**src/rtl/clock_pkg.sv**
```systemverilog
// rtl/clock_pkg.sv - shared mode encoding and time-of-day limits
//
// Purpose: mode_t for the mode/timing controller plus the field widths and
// limits used by the sec/min/hr counter datapath.
// Ports: none (package).

package clock_pkg;

  typedef enum logic [1:0] {
    MODE_RUN     = 2'd0,
    MODE_SET_HR  = 2'd1,
    MODE_SET_MIN = 2'd2
  } mode_t;

  localparam int SEC_W = 6;
  localparam int MIN_W = 6;
  localparam int HR_W  = 5;

  localparam logic [SEC_W-1:0] SEC_MAX = 6'd59;
  localparam logic [MIN_W-1:0] MIN_MAX = 6'd59;
  localparam logic [HR_W-1:0]  HR_MAX  = 5'd23;

  // Bits needed for a counter that runs 0..n-1 (at least one bit).
  function automatic int cnt_w(input int n);
    return (n > 2) ? $clog2(n) : 1;
  endfunction

endpackage

```
**src/rtl/clock_ctrl_btn_cond.sv**
```systemverilog
// rtl/clock_ctrl_btn_cond.sv - push-button synchronizer, debounce, press detect, auto-repeat
//
// Purpose: conditions one raw asynchronous push-button into single-cycle
// press pulses, optionally followed by auto-repeat pulses while held.
// Ports:
//   clk      in   system clock
//   rst      in   synchronous reset, active-low
//   btn_raw  in   raw button level, asynchronous, active-high
//   rep_clr  in   cancels an active auto-repeat until the next fresh press
//   pulse    out  registered 1-cycle press / repeat pulse

module btn_cond
  import clock_pkg::*;
#(
  parameter int DEBOUNCE_CYC     = 500000,
  parameter bit REPEAT_EN        = 1'b0,
  parameter int REPEAT_DELAY_CYC = 25000000,
  parameter int REPEAT_RATE_CYC  = 5000000
) (
  input  logic clk,
  input  logic rst,
  input  logic btn_raw,
  input  logic rep_clr,
  output logic pulse
);

  localparam int RP_MAX = (REPEAT_DELAY_CYC > REPEAT_RATE_CYC) ? REPEAT_DELAY_CYC
                                                               : REPEAT_RATE_CYC;
  localparam int DB_W = cnt_w(DEBOUNCE_CYC);
  localparam int RP_W = cnt_w(RP_MAX);

  localparam logic [DB_W-1:0] DB_LAST    = DB_W'(DEBOUNCE_CYC - 1);
  localparam logic [RP_W-1:0] DELAY_LAST = RP_W'(REPEAT_DELAY_CYC - 1);
  localparam logic [RP_W-1:0] RATE_LAST  = RP_W'(REPEAT_RATE_CYC - 1);

  logic            sync1_q, sync1_d;
  logic            sync2_q, sync2_d;
  logic            deb_q, deb_d;
  logic            deb_prev_q, deb_prev_d;
  logic            armed_q, armed_d;
  logic [DB_W-1:0] db_cnt_q, db_cnt_d;
  logic            rep_act_q, rep_act_d;
  logic            rep_first_q, rep_first_d;
  logic [RP_W-1:0] rep_cnt_q, rep_cnt_d;
  logic            pulse_q, pulse_d;
  logic            press;

  always_comb begin
    sync1_d = btn_raw;
    sync2_d = sync1_q;

    // Stability counter: runs only while the synced level disagrees with the
    // accepted level; the level is accepted once it has held long enough.
    deb_d    = deb_q;
    db_cnt_d = '0;
    if (sync2_q != deb_q) begin
      if (db_cnt_q == DB_LAST) begin
        deb_d = sync2_q;
      end else begin
        db_cnt_d = db_cnt_q + 1'b1;
      end
    end
    deb_prev_d = deb_q;

    // A button held through reset must be seen released before it can press.
    // The synchronizer resets to "held" so that case is not mistaken for a release.
    armed_d = armed_q | ~sync2_q;

    press   = deb_q & ~deb_prev_q & armed_q;
    pulse_d = press;

    rep_act_d   = rep_act_q;
    rep_first_d = rep_first_q;
    rep_cnt_d   = rep_cnt_q;
    if (REPEAT_EN) begin
      if (press) begin
        rep_act_d   = 1'b1;
        rep_first_d = 1'b1;
        rep_cnt_d   = '0;
      end else if (!deb_q || rep_clr || !rep_act_q) begin
        rep_act_d = 1'b0;
        rep_cnt_d = '0;
      end else if (rep_cnt_q == (rep_first_q ? DELAY_LAST : RATE_LAST)) begin
        pulse_d     = 1'b1;
        rep_first_d = 1'b0;
        rep_cnt_d   = '0;
      end else begin
        rep_cnt_d = rep_cnt_q + 1'b1;
      end
    end
  end

  always_ff @(posedge clk) begin
    if (!rst) begin
      sync1_q     <= 1'b1;
      sync2_q     <= 1'b1;
      deb_q       <= 1'b0;
      deb_prev_q  <= 1'b0;
      armed_q     <= 1'b0;
      db_cnt_q    <= '0;
      rep_act_q   <= 1'b0;
      rep_first_q <= 1'b0;
      rep_cnt_q   <= '0;
      pulse_q     <= 1'b0;
    end else begin
      sync1_q     <= sync1_d;
      sync2_q     <= sync2_d;
      deb_q       <= deb_d;
      deb_prev_q  <= deb_prev_d;
      armed_q     <= armed_d;
      db_cnt_q    <= db_cnt_d;
      rep_act_q   <= rep_act_d;
      rep_first_q <= rep_first_d;
      rep_cnt_q   <= rep_cnt_d;
      pulse_q     <= pulse_d;
    end
  end

  assign pulse = pulse_q;

endmodule

```
**src/rtl/clock_ctrl.sv**
```systemverilog
// rtl/clock_ctrl.sv - mode and timing controller for the time-of-day counter
//
// Purpose: conditions the mode/adjust buttons, runs the HH:MM setting state
// machine, generates the 1 Hz prescaler and the display blink mask. All
// outputs are single-cycle enables or levels registered on clk.
// Ports:
//   clk       in   system clock
//   rst       in   synchronous reset, active-low
//   btn_mode  in   raw mode button, asynchronous, active-high
//   btn_adj   in   raw adjust button, asynchronous, active-high
//   run_tick  out  1-cycle pulse once per second, RUN only
//   inc_min   out  1-cycle increment-minute enable (SET_MIN)
//   inc_hr    out  1-cycle increment-hour enable (SET_HR)
//   clr_sec   out  1-cycle seconds clear on entry to RUN
//   mode      out  current mode_t
//   blink     out  display enable for the field being set; 1 in RUN

module clock_ctrl
  import clock_pkg::*;
#(
  parameter int CLK_HZ           = 50000000,
  parameter int DEBOUNCE_CYC     = 500000,
  parameter int REPEAT_DELAY_CYC = 25000000,
  parameter int REPEAT_RATE_CYC  = 5000000,
  parameter int BLINK_CYC        = 12500000
) (
  input  logic  clk,
  input  logic  rst,
  input  logic  btn_mode,
  input  logic  btn_adj,
  output logic  run_tick,
  output logic  inc_min,
  output logic  inc_hr,
  output logic  clr_sec,
  output mode_t mode,
  output logic  blink
);

  localparam int PRE_W = cnt_w(CLK_HZ);
  localparam int BLK_W = cnt_w(BLINK_CYC);

  localparam logic [PRE_W-1:0] PRE_LAST   = PRE_W'(CLK_HZ - 1);
  localparam logic [BLK_W-1:0] BLINK_LAST = BLK_W'(BLINK_CYC - 1);

  logic             mode_press;
  logic             adj_pulse;

  mode_t            mode_q, mode_d;
  logic             run_tick_q, run_tick_d;
  logic             inc_min_q, inc_min_d;
  logic             inc_hr_q, inc_hr_d;
  logic             clr_sec_q, clr_sec_d;
  logic             blink_q, blink_d;
  logic [PRE_W-1:0] pre_q, pre_d;
  logic [BLK_W-1:0] blink_cnt_q, blink_cnt_d;

  btn_cond #(
    .DEBOUNCE_CYC    (DEBOUNCE_CYC),
    .REPEAT_EN       (1'b0),
    .REPEAT_DELAY_CYC(REPEAT_DELAY_CYC),
    .REPEAT_RATE_CYC (REPEAT_RATE_CYC)
  ) u_mode_btn (
    .clk    (clk),
    .rst    (rst),
    .btn_raw(btn_mode),
    .rep_clr(1'b0),
    .pulse  (mode_press)
  );

  // Every mode press changes mode, so it also cancels any adjust repeat.
  btn_cond #(
    .DEBOUNCE_CYC    (DEBOUNCE_CYC),
    .REPEAT_EN       (1'b1),
    .REPEAT_DELAY_CYC(REPEAT_DELAY_CYC),
    .REPEAT_RATE_CYC (REPEAT_RATE_CYC)
  ) u_adj_btn (
    .clk    (clk),
    .rst    (rst),
    .btn_raw(btn_adj),
    .rep_clr(mode_press),
    .pulse  (adj_pulse)
  );

  always_comb begin
    mode_d      = mode_q;
    run_tick_d  = 1'b0;
    inc_min_d   = 1'b0;
    inc_hr_d    = 1'b0;
    clr_sec_d   = 1'b0;
    pre_d       = '0;
    blink_cnt_d = '0;
    blink_d     = 1'b1;

    if (mode_press) begin
      // Mode change wins over any coincident adjust pulse; prescaler and
      // blink restart from their initial phase.
      unique case (mode_q)
        MODE_SET_HR:  mode_d = MODE_SET_MIN;
        MODE_SET_MIN: begin
          mode_d    = MODE_RUN;
          clr_sec_d = 1'b1;
        end
        default:      mode_d = MODE_SET_HR;
      endcase
    end else if (mode_q == MODE_RUN) begin
      if (pre_q == PRE_LAST) begin
        run_tick_d = 1'b1;
      end else begin
        pre_d = pre_q + 1'b1;
      end
    end else begin
      inc_hr_d  = adj_pulse & (mode_q == MODE_SET_HR);
      inc_min_d = adj_pulse & (mode_q == MODE_SET_MIN);
      if (blink_cnt_q == BLINK_LAST) begin
        blink_d = ~blink_q;
      end else begin
        blink_d     = blink_q;
        blink_cnt_d = blink_cnt_q + 1'b1;
      end
    end
  end

  always_ff @(posedge clk) begin
    if (!rst) begin
      mode_q      <= MODE_SET_HR;
      run_tick_q  <= 1'b0;
      inc_min_q   <= 1'b0;
      inc_hr_q    <= 1'b0;
      clr_sec_q   <= 1'b0;
      blink_q     <= 1'b1;
      pre_q       <= '0;
      blink_cnt_q <= '0;
    end else begin
      mode_q      <= mode_d;
      run_tick_q  <= run_tick_d;
      inc_min_q   <= inc_min_d;
      inc_hr_q    <= inc_hr_d;
      clr_sec_q   <= clr_sec_d;
      blink_q     <= blink_d;
      pre_q       <= pre_d;
      blink_cnt_q <= blink_cnt_d;
    end
  end

  assign run_tick = run_tick_q;
  assign inc_min  = inc_min_q;
  assign inc_hr   = inc_hr_q;
  assign clr_sec  = clr_sec_q;
  assign mode     = mode_q;
  assign blink    = blink_q;

endmodule

```
**config.mk**
```make
export PLATFORM = asap7
export DESIGN_NAME = clock_ctrl
export DESIGN_NICKNAME = d
export VERILOG_FILES = /design/src/rtl/clock_pkg.sv /design/src/rtl/clock_ctrl_btn_cond.sv /design/src/rtl/clock_ctrl.sv
export SDC_FILE = /design/constraint.sdc
export NUM_CORES = 1
export LEC_CHECK = 0
export BUFFER_PORTS_ARGS = -buffer_cell BUFx2_ASAP7_75t_R
export CORE_AREA = 1 1 14.8 15
export CORNER = BC
export DETAILED_ROUTE_END_ITERATION = 16
export DIE_AREA = 0 0 15.8 16
export GPL_ROUTABILITY_DRIVEN = 0
export SLEW_MARGIN = 20
export SYNTH_ARGS = -nofsm -noshare
export SYNTH_HDL_FRONTEND = slang
export SYNTH_SLANG_ARGS = --single-unit
```
**constraint.sdc**
```tcl
# times in ps, capacitances in fF
create_clock -name clk -period 220 [get_ports clk]
set_input_delay 33 -clock clk [delete_from_list [all_inputs] [get_ports clk]]
set_output_delay 33 -clock clk [all_outputs]
set_load 5 [all_outputs]
```
==> Word-level counts from Yosys, hierarchy flattened <==
Cells that the tools add are included.
{ "word_totals": {"register_bits": 134, "in_bits": 4, "word_cells": 87} }
{ "classes": {"n_addsub": 5, "eq_ne": 10, "muxes": 12, "bitwise_logic": 17, "reduce_logical": 18} }
{ "ops": {"columns": ["operator", "n"], "rows": [
  ["$add 19x1->19 const B", 2],
  ["$eq 19x19->1 const B", 2],
  ["$add 26x1->26 const B", 1],
  ["$eq 26x26->1 const B", 1],
  ["$add 25x1->25 const B", 1],
  ["$eq 25x25->1", 1],
  ["$mux 25", 1],
  ["$add 24x1->24 const B", 1],
  ["$eq 24x24->1 const B", 1],
  ["$reduce_or 3->1", 4],
  ["$reduce_or 4->1", 3],
  ["$mux 1", 10],
  ["$not 1->1", 9],
  ["$reduce_and 2->1", 4],
  ["$and 1x1->1", 6],
  ["$pmux 2 s2", 1],
  ["$reduce_bool 2->1", 2],
  ["$eq 2x1->1 const B", 1],
  ["$eq 2x2->1 const B", 1],
  ["$logic_not 1->1", 2],
  ["$logic_not 2->1", 1],
  ["$logic_or 1x1->1", 2],
  ["$ne 1x1->1", 2],
  ["$ne 2x1->1 const B", 1],
  ["$or 1x1->1", 2]
]} }

==> Logic depth before layout (Yosys ltp) <==
Gate-level depths: netlist (run 1).
{ "logic_depth": {"ltp_word": 5, "depth_mapped": 8} }

==> Cells and area by module <==
A second synthesis (run 1) with hierarchy kept.
{ "hier_totals": {"cells_unflattened": 604, "hier_area_um2": 84.549} }
{ "by_module_without_submodules": {"columns": ["module", "instances", "cells_each", "area_each_um2", "seq_area_each_um2"], "rows": [
  ["clock_ctrl", 1, 262, 36.435, 16.621],
  ["btn_cond (u_adj_btn)", 1, 237, 33.578, 15.163],
  ["btn_cond (u_mode_btn)", 1, 105, 14.536, 7.290]
]} }

==> Worst setup path after synthesis (run 1) <==
No wires, ideal clock.
{ "synth_path": {"path_type": "flip-flop to flip-flop", "start": "reg pre_q[0]", "end": "reg pre_q[18]", "setup_ps": 14.9, "arrival_time_ps": 225.2, "setup_slack_ps": -20.1, "path_stages_with_launch": 8, "period_less_slack_ps": 240.1, "path_cell_list": "DFFHQNx1 -> OR5x1 -> BUFx3 -> OR5x1 -> BUFx3 -> OR5x1 -> XOR2x2 -> AND2x4"} }
{ "synth_via": {"elab_chain_cells": 2, "elab_cells_between_ends": 3, "classes_between": "1 x add/sub; 1 x eq/ne; 1 x reduce/logical"} }
{ "synth_lines": {"columns": ["item", "line_no", "rtl"], "rows": [
  ["start: declaration", "clock_ctrl.sv:54", "logic [PRE_W-1:0] pre_q, pre_d;"],
  ["start signal: assignment", "clock_ctrl.sv:140", "pre_q <= pre_d;"],
  ["parallel branches: the longest is 2 deep, another holds $add 26x1->26", null, null]
]} }
Several ways; the timed one is not identified.
A chain may end at the register's enable or synchronous reset.

==> Final worst setup path (run 1) <==
{ "layout_path": {"start": "reg u_adj_btn.rep_cnt_q[2]", "end": "reg u_adj_btn.rep_cnt_q[21]"} }
{ "layout_via": {"elab_chain_cells": 2, "elab_cells_between_ends": 3, "classes_between": "1 x add/sub; 1 x eq/ne; 1 x reduce/logical"} }
{ "layout_lines": {"columns": ["item", "line_no", "rtl"], "rows": [
  ["start: declaration", "clock_ctrl_btn_cond.sv:44", "logic [RP_W-1:0] rep_cnt_q, rep_cnt_d;"],
  ["start signal: assignment", "clock_ctrl_btn_cond.sv:114", "rep_cnt_q <= rep_cnt_d;"],
  ["parallel branches: the longest is 2 deep, another holds $add 25x1->25", null, null]
]} }
Several ways; the timed one is not identified.

==> run metrics, run 1 <==
Avg Inst Size Synth ~0.14 µm²; CTS Root Cell BUFx4; total number of vias between 5000 and 6000; Max Cap Viol 0; chip width approximately 16 µm; drt total wl ~1300 µm; Clock Path Buffers 2; register area share after synthesis between 40% and 50%; type of the worst min-delay path in2reg; Netlist cell types 29; Overall Power 2.10 mW; IO Port Bufs 10; proportion of netlist area held by the largest area contributor between 40% and 50%; Seq pwr share 44.5%; CTS buffer count 17; vias per cell approximately 6.7; die area between 200 and 300 µm²; overall die height around 16 µm; # IOs 11; Clk pwr share between 50% and 60%; worst setup margin between 1.5 and 2 ps; worst hold slack around 7.4 ps; sw power between 300 and 400 µW; VDD IR max ~7000 µV; Layout Utilization 51.6%; syn nets ~610; crit path max-delay cell type OR5x1; Ys Warns 1; Final Cycle Share about 99%; Antenna diodes 0; Row Count 51; wire per inst 1.58 µm; Sw Share roughly a fifth; main flop type after synthesis DFFHQNx1; Post-synth ARST share 0%; Worst-Margin Slew between 60 and 70 ps; post-DP HPWL between 800 and 900 µm; share of cells above drive strength 1 ~32%; area grow syn2layout 17.3%; clock insertion delay at the later pin of the skew report 62 ps; final hold viol count 0; GRT Overall Usage between 6 and 7%; RSZ-0062 raised after global routing true; Slew HR about 80%; Lkg Pwr roughly 67 nW; Final min period 218 ps; worst-path fanout max 8; global route overflow 0; CTS sink count ~130; Mapped Cells between 600 and 700; mapped cell area roughly 83 µm²; drt first pass iters 4; Power Internal approximately 1.7 mW; global-route wire length before repair approximately 2200 µm; most used cell, CP OR5x1; effective utilization at floorplan 44.0%; Core Region roughly 190 µm²; number of global-route vias before repair roughly 5100; clock-pin slew on the worst setup and hold paths roughly 11 ps; Area contributors post-synth DFFHQNx1, AND3x1, NAND2x1; CP required about 270 ps; Buffers & Inverters on Critical Path 1; DR iter-0 viols ~110; largest net degree at the start of global routing 25; Highest Clock Rate 4.58 GHz; setup violators final 0; worst-path cell chain OR5x1 -> OR5x1 -> BUFx6f -> OR3x1 -> XOR2x2 -> AND2x2; dpl ws -14.2 ps; critical path class reg2reg; Yosys reg bits 134; CP startpoint kind register; Worst EP arrival ~270 ps; CTS tree built; H-tree lvl count 4; P per Cell Area 21400 mW/mm²; layout net count just under 700; Final Skew between 4 and 5 ps; flop2flop setup slack 2 ps; Worst setup EP type register; Setup TNS 0 ps; post-synth top area cell DFFHQNx1; Combinational Power Share between 2 and 2.5%; CP max stage delay ~44 ps; status complete, no violations; max-slew violation count 0; Final ANT Viol Nets 0; Top delay family on crit path simple AND/OR/NAND/NOR gates; drt drc 0
## synthesized netlist by cell type (13+ instances only)
cell,number
BUFx2,13
AND3x1,90
DFFHQNx1,134
OR2x2,36
NAND2x1,76
XOR2x2,21
OR5x1,23
OAI21x1,27
AND2x2,28
INVx1,35
OR3x1,43
OR4x1,28
## flip-flops by register name, indices dropped and copies added, names as in the netlist, 2 cells and up
name	count
blink_cnt_q	24
u_adj_btn.rep_cnt_q	25
u_mode_btn.db_cnt_q	19
u_adj_btn.db_cnt_q	19
pre_q	26
mode	2
## power groups by stage
stage | combinational [mW] | sequential, mW | clock (mW)
floorplan | 0.0284 | 0.964 | 0
global placement | 0.0433 | 0.961 | 0
detailed placement | 0.0439 | 0.961 | 0
CTS | 0.0465 | 0.933 | 1.13
global route | 0.0482 | 0.932 | 1.16
finish | 0.0464 | 0.933 | 1.12
## layout by cell type, fill, tap and decap left out, types with 3 or more instances in the layout
master	netlist	layout
DFFHQNx1	134	134
AND3x1	90	90
NAND2x1	76	76
BUFx3	2	59
OR3x1	43	43
OR2x2	36	36
INVx1	35	35
OR4x1	28	28
AND2x2	28	28
OAI21x1	27	27
OR5x1	23	23
XOR2x2	21	21
BUFx2	13	18
BUFx10	0	16
OA211x2	10	10
BUFx12	0	7
OA21x2	6	6
XNOR2x2	5	5
AND4x1	4	4
AND5x1	4	4
NOR2x1	4	3
BUFx4f	0	3
BUFx6f	2	3
## final cells by class
cell class	instances	area (µm²)
Fill cell	908	91.8
Multi-Input combinational cell	418	41.4
Sequential cell	134	39.1
Timing Repair Buffer	78	6.77
Clock buffer	30	5.93
Tap cell	102	2.97
Inverter	35	1.53
Clock inverter	2	0.146
## worst paths after layout
| kind | from | end | depth (start not counted) |
|---|---|---|---|
| setup / recovery | u_adj_btn.rep_cnt_q[2] | u_adj_btn.rep_cnt_q[21] | 6 |
| hold / removal | rst | clr_sec | 3 |
| setup reg to reg | u_adj_btn.rep_cnt_q[2] | u_adj_btn.rep_cnt_q[21] | 6 |
| hold reg to reg | u_mode_btn.sync1_q | u_mode_btn.sync2_q | 1 |
## worst register-to-register path, stage delays in order, from the launching register on
cell and delay (ps):
DFFHQNx1 43, OR5x1 37, OR5x1 44, BUFx6f 21, OR3x1 25, XOR2x2 25, AND2x2 14
## through the flow
stage               instance area (µm²)  cells
floorplan                          83.4    604
global placement                   91.0    758
detailed placement                 91.0    758
CTS                                97.6    797
global route                       97.9    799
finish                             97.9    799
## routing by layer
layer	track usage, %	wire, µm	up-vias
M3	12.5	631	135
M6	0	0	0
M1	-	-	2276
M2	14.3	551	2906
M7	0	0	-
M4	2.26	60	17
M5	1.69	18	0
## what timing repair did
item / CTS / global route
hold buffers: 6 / 0
endpoints found under the setup margin: 6 / 18
pin swaps: 1 / 4
setup buffers: 1 / 2
endpoints found under the hold margin: 8 / 0
gates resized for setup: 0 / 1
## kinds of logic after synthesis
family,Yosys count,synth area share (%)
and+or+nand+nor,346,38.3
buffers and inverters,52,3.53
DFF,134,46.9
AOI/OAI and AO/OA,46,6.33
xor gates and xnor gates,26,5.00
Power figures use the tool's default switching activity.
==> run 2: changes to the inputs <==
--- a/config.mk
+++ b/config.mk
@@ -11,6 +11,7 @@
 export DETAILED_ROUTE_END_ITERATION = 16
 export DIE_AREA = 0 0 15.8 16
 export GPL_ROUTABILITY_DRIVEN = 0
+export PLACE_DENSITY = 0.63
 export SLEW_MARGIN = 20
 export SYNTH_ARGS = -nofsm -noshare
 export SYNTH_HDL_FRONTEND = slang
==> run 2 against run 1 <==
Compared with the run above:
- die area did not move
- setup slack improved by 0.60 ps
- highest routed layer unchanged
- largest cell class unchanged
- power rose by 2.1%
- clock skew rose by 1.3 ps
- fmax rose by 0.27%
- routed wire length fell by 0.48%
- count of clock-buffer cells in the layout fell by 4
- clock power rose by 4%
- first-iteration DRC count rose by 65%
- critical path type unchanged
==> run metrics, run 2 (same netlist as run 1, synthesis figures left out) <==
H-tree lvl count 4; post-DP HPWL roughly 890 µm; max-slew violation count 0; drt total wl roughly 1300 µm; CP startpoint kind register; Lkg Pwr slightly below 70 nW; effective utilization at floorplan about 44%; global route overflow 0; Row Count 51; clock-pin slew on the worst setup and hold paths approximately 14 ps; reg2reg start pre_q[4]; IO Port Bufs 10; CTS sink count 134; Power Internal roughly 1.7 mW; chip width 15.8 µm; global-route wire length before repair roughly 2200 µm; DR iter-0 viols 177; status complete, no violations; Final ANT Viol Nets 0; most flop-heavy register pre_q; Combinational Power Share 2.1%; Antenna diodes 0; CTS buffer count 17; Highest Clock Rate 4.59 GHz; largest net degree at the start of global routing 25; Slew HR 80.8%; Clk pwr share between 50% and 60%; clock insertion delay at the later pin of the skew report approximately 64 ps; Worst-Margin Slew around 60 ps; vias per cell 6.64; P per Cell Area ~22000 mW/mm²; Core Region between 150 and 200 µm²; overall die height 16 µm; Seq pwr share between 40 and 50%; VDD IR max 7830 µV; # IOs 11; CTS Root Cell BUFx4; Sw Share 19.6%; Max Cap Viol 0; number of global-route vias before repair around 5200; filler instances 913; Worst setup EP type register; critical path class reg2reg; CTS tree built; total number of vias ~5400; FF-to-FF End pre_q[15]; most frequent cells in the layout DFFHQNx1, AND3x1, NAND2x1; dpl ws -9.82 ps; biggest regs pre_q (26), u_adj_btn.rep_cnt_q (25), blink_cnt_q (24); wire per inst ~1.5 µm; CP required ~270 ps; share of cells above drive strength 1 roughly 34%; drt first pass iters 4; Overall Power 2.14 mW; Final Skew about 5.3 ps; drt drc 0; layout net count 701; die area 253 µm²; CP startpoint pre_q[4]; Worst EP arrival between 200 and 300 ps; Setup crit end pre_q[15]; sw power ~420 µW; worst-path fanout max 5; worst setup margin approximately 2.3 ps; max reg flops 26; Hold Path Origin rst; most common cell after layout, fill and taps aside DFFHQNx1; Final min period about 220 ps; Reg2Reg Depth 6; setup violators final 0; RSZ-0062 raised after global routing false; Clock Path Buffers 2; area grow syn2layout 19.0%; final hold viol count 0; GRT Overall Usage ~6.3%; flop2flop setup slack between 2 and 2.5 ps; Setup TNS 0 ps; Final Cycle Share between 90% and 100%; type of the worst min-delay path in2reg
[run 2: cell types whose count changed in the layout (fill, tap and decap cells not counted), sizes merged]
cell,change
BUF,+9
INV,+4
[run 2: worst min-delay path by stage]
stage | endpoint | slack [ps] | depth (start not counted)
after CTS | clr_sec | 6 | 3
after detailed placement | u_mode_btn.sync2_q | 31 | 1
final | clr_sec | 6 | 3
after global placement | u_mode_btn.sync2_q | 31 | 1
after global routing | clr_sec | 4 | 3
after floorplan | u_adj_btn.sync2_q | 30 | 1
[run 2: metal layers]
| layer | global-route usage, % | vias up | wire [µm] |
|---|---|---|---|
| M1 | - | 2302 | - |
| M3 | 12.3 | 145 | 628 |
| M5 | 1.73 | 0 | 17 |
| M7 | 0 | - | 0 |
| M4 | 2.33 | 16 | 66 |
| M6 | 0 | 0 | 0 |
| M2 | 14.4 | 2926 | 543 |
[run 2: final cells by class]
cell class | count | area [µm²] | area share, %
Multi-Input combinational cell | 418 | 41.4 | 41.7
Clock inverter | 6 | 0.496 | 0.499
Clock buffer | 26 | 5.85 | 5.89
Timing Repair Buffer | 91 | 7.90 | 7.96
Inverter | 35 | 1.53 | 1.54
Tap cell | 102 | 2.97 | 3.00
Sequential cell | 134 | 39.1 | 39.4
[run 2: repair_timing]
item | CTS | global route
gates resized for setup | 1 | 0
setup endpoints to repair | 12 | 12
endpoints found under the hold margin | 8 | 0
setup buffers | 2 | 7
gates cloned | 0 | 0
hold buffers | 6 | 0
pin swaps | 3 | 3
[run 2: worst max-delay path: stages, from the launching register on]
cell and delay, ps:
DFFHQNx1 38, OR5x1 42, OR5x1 42, BUFx3 22, OR4x2 34, NAND2x1 8
OA211x2 20
[run 2: metrics by stage]
| stage | util (%) | cell area [µm²] | hold slack, ps | instances |
|---|---|---|---|---|
| after floorplan | - | 83.4 | 30.4 | 604 |
| after global placement | 48.3 | 91.6 | 30.8 | 765 |
| after detailed placement | 48.3 | 91.6 | 30.9 | 765 |
| after CTS | 52.0 | 98.6 | 5.93 | 805 |
| after global routing | 52.3 | 99.3 | 4.35 | 812 |
| final | 52.3 | 99.3 | 5.98 | 812 |
[run 2: power groups by stage]
stage                     clock [mW]  sequential [mW]  combinational, mW
final                           1.16            0.932             0.0455
after global routing            1.20            0.932             0.0477
after CTS                       1.17            0.933             0.0458
after detailed placement           0            0.961             0.0434
after global placement             0            0.961             0.0427
after floorplan                    0            0.964             0.0284
==> run 3: changes to the inputs <==
--- a/config.mk
+++ b/config.mk
@@ -6,12 +6,13 @@
 export NUM_CORES = 1
 export LEC_CHECK = 0
 export BUFFER_PORTS_ARGS = -buffer_cell BUFx2_ASAP7_75t_R
-export CORE_AREA = 1 1 14.8 15
+export CORE_AREA = 1 1 14.1 15.6
 export CORNER = BC
+export CTS_CLUSTER_SIZE = 28
 export DETAILED_ROUTE_END_ITERATION = 16
-export DIE_AREA = 0 0 15.8 16
+export DIE_AREA = 0 0 15.1 16.6
 export GPL_ROUTABILITY_DRIVEN = 0
-export PLACE_DENSITY = 0.63
+export PLACE_DENSITY = 0.61
 export SLEW_MARGIN = 20
 export SYNTH_ARGS = -nofsm -noshare
 export SYNTH_HDL_FRONTEND = slang
==> constraint.sdc (replaced) <==
# times in ps, capacitances in fF
create_clock -name clk -period 230 [get_ports clk]
set_input_delay 34.5 -clock clk [delete_from_list [all_inputs] [get_ports clk]]
set_output_delay 34.5 -clock clk [all_outputs]
set_load 5 [all_outputs]
==> run 3 against run 2 <==
Compared with the run above:
- first-iteration DRC count is 5.1% higher
- non-clock buffer count fell by 37
- final area down 4.3%
- fmax is 2.5% lower
- count of clock-buffer cells in the layout shrank 3
- critical endpoint is now u_adj_btn.rep_cnt_q[22]
- die area decreased by 0.85%
- register-to-register slack improved by 4 ps
- global-route usage grew 0.11 points
- clock power is 16% lower
- via count decreased by 2.9%
- worst hold slack got worse by 1.9 ps
- sequential cell count stayed put
==> run metrics, run 3 (same netlist as run 1, synthesis figures left out) <==
Core Region 187 µm²; Overall Power around 1.9 mW; final instance area approximately 95 µm²; layout net count around 660; post-DP HPWL about 890 µm; drt drc 0; max reg flops 26; CTS buffer count 17; area grow syn2layout 13.9%; Hold Path Origin rst; Multi-input gate area 41.4 µm²; Final ANT Viol Nets 0; chip width approximately 15 µm; filler instances around 900; clock-pin slew on the worst setup and hold paths around 11 ps; H-tree lvl count 4; Worst-Margin Slew between 60 and 70 ps; P per Cell Area approximately 20000 mW/mm²; Seq pwr share 46.8%; CTS tree built; CTS resizes 0; VDD IR max between 5000 and 6000 µV; number of global-route vias before repair around 5100; Max Cap Viol 0; critical path class reg2reg; final hold viol count 0; Combinational Power Share under 10%; sw power 399 µW; effective utilization at floorplan between 40 and 50%; DR iter-0 viols ~190; CP startpoint kind register; most common cell after layout, fill and taps aside DFFHQNx1; post-CTS setup buffers 0; RSZ-0062 raised after global routing false; Setup TNS 0 ps; Worst setup EP type register; die area about 250 µm²; setup violators final 0; Final Skew around 3.9 ps; clock insertion delay at the later pin of the skew report 62 ps; Final min period 223 ps; vias per cell slightly below 7; CTS Root Cell BUFx4; overall die height about 17 µm; placed cell area approximately 90 µm²; flop2flop setup slack just under 7 ps; drt first pass iters 3; GRT Overall Usage under 10%; IO Port Bufs 10; wire per inst ~1.6 µm; Hold Path Depth 3; Worst EP arrival roughly 280 ps; FF-to-FF End u_adj_btn.rep_cnt_q[22]; Hold EP clr_sec; CP required 283 ps; Layout Utilization between 50% and 60%; most frequent cells in the layout DFFHQNx1, AND3x1, NAND2x1; Antenna diodes 0; most flop-heavy register pre_q; Lkg Pwr 62.4 nW; Power Internal approximately 1.5 mW; worst-path fanout max 5; share of cells above drive strength 1 29.6%; worst hold slack ~4 ps; global route overflow 0; status complete, no violations; type of the worst min-delay path in2reg; total number of vias between 5000 and 6000; # IOs 11; Clk pwr share approximately half; CTS sink count roughly 130; Slew HR between 70% and 80%; reg2reg start u_adj_btn.rep_cnt_q[3]; max-slew violation count 0; Sw Share between 20% and 30%; global-route wire length before repair 2190 µm; Highest Clock Rate 4.48 GHz; Clock Path Buffers 2; Reg area 39.1 µm²; Reg2Reg Depth 6; biggest regs pre_q (26), u_adj_btn.rep_cnt_q (25), blink_cnt_q (24); largest net degree at the start of global routing 25; Row Count 53; Final Cycle Share slightly below 100%; drt total wl between 1000 and 1500 µm
run 3: worst max-delay path, stage by stage (launching register included):
cell and delay (ps):
DFFHQNx1 42, OR5x1 38, OR5x1 46, BUFx3 22, OR3x1 26, XOR2x2 26
AND2x2 14
run 3: area by class of cell:
class | count | area share (%)
clock buffer | 23 | 4.99
clock inverter | 8 | 0.737
inverter | 35 | 1.61
tap | 106 | 3.25
multi-input combinational | 418 | 43.5
timing repair buffer | 54 | 4.74
sequential | 134 | 41.1
run 3: through the flow:
stage | instances | setup slack [ps]
5_1_grt | 778 | 3.22
6_report | 778 | 6.72
3_3_place_gp | 742 | 6.81
3_5_place_dp | 742 | 5.99
4_1_cts | 778 | 9.23
2_1_floorplan | 604 | -3.93
run 3: how the worst max path moves through the flow:
stage | start | to | slack, ps | cells past startpoint
3_3_place_gp | u_adj_btn.rep_cnt_q[3] | u_adj_btn.rep_cnt_q[22] | 7 | 6
3_5_place_dp | u_adj_btn.rep_cnt_q[3] | u_adj_btn.rep_cnt_q[22] | 6 | 6
5_1_grt | u_adj_btn.rep_cnt_q[3] | u_adj_btn.rep_cnt_q[22] | 3 | 6
6_report | u_adj_btn.rep_cnt_q[3] | u_adj_btn.rep_cnt_q[22] | 7 | 6
2_1_floorplan | pre_q[0] | pre_q[18] | -4 | 7
4_1_cts | u_adj_btn.rep_cnt_q[3] | u_adj_btn.rep_cnt_q[22] | 9 | 6
run 3: repair_timing:
action,CTS,global route
endpoints found under the setup margin,0,0
hold endpoints to repair,4,0
hold buffers,5,0
run 3: layer usage:
layer  vias to the layer above  global-route usage, %  wire (µm)
M5                           0                   2.17         22
M4                          24                   1.74         47
M7                           -                      0          0
M2                        2866                   14.7        553
M6                           0                      0          0
M1                        2227                      -          -
M3                         116                   12.6        635
run 3: power groups by stage:
stage	registers (mW)	clock network [mW]	logic, mW
2_1_floorplan	0.922	0	0.0272
3_3_place_gp	0.919	0	0.0399
3_5_place_dp	0.919	0	0.0407
4_1_cts	0.892	0.984	0.0426
5_1_grt	0.892	1.01	0.0444
6_report	0.892	0.971	0.0424
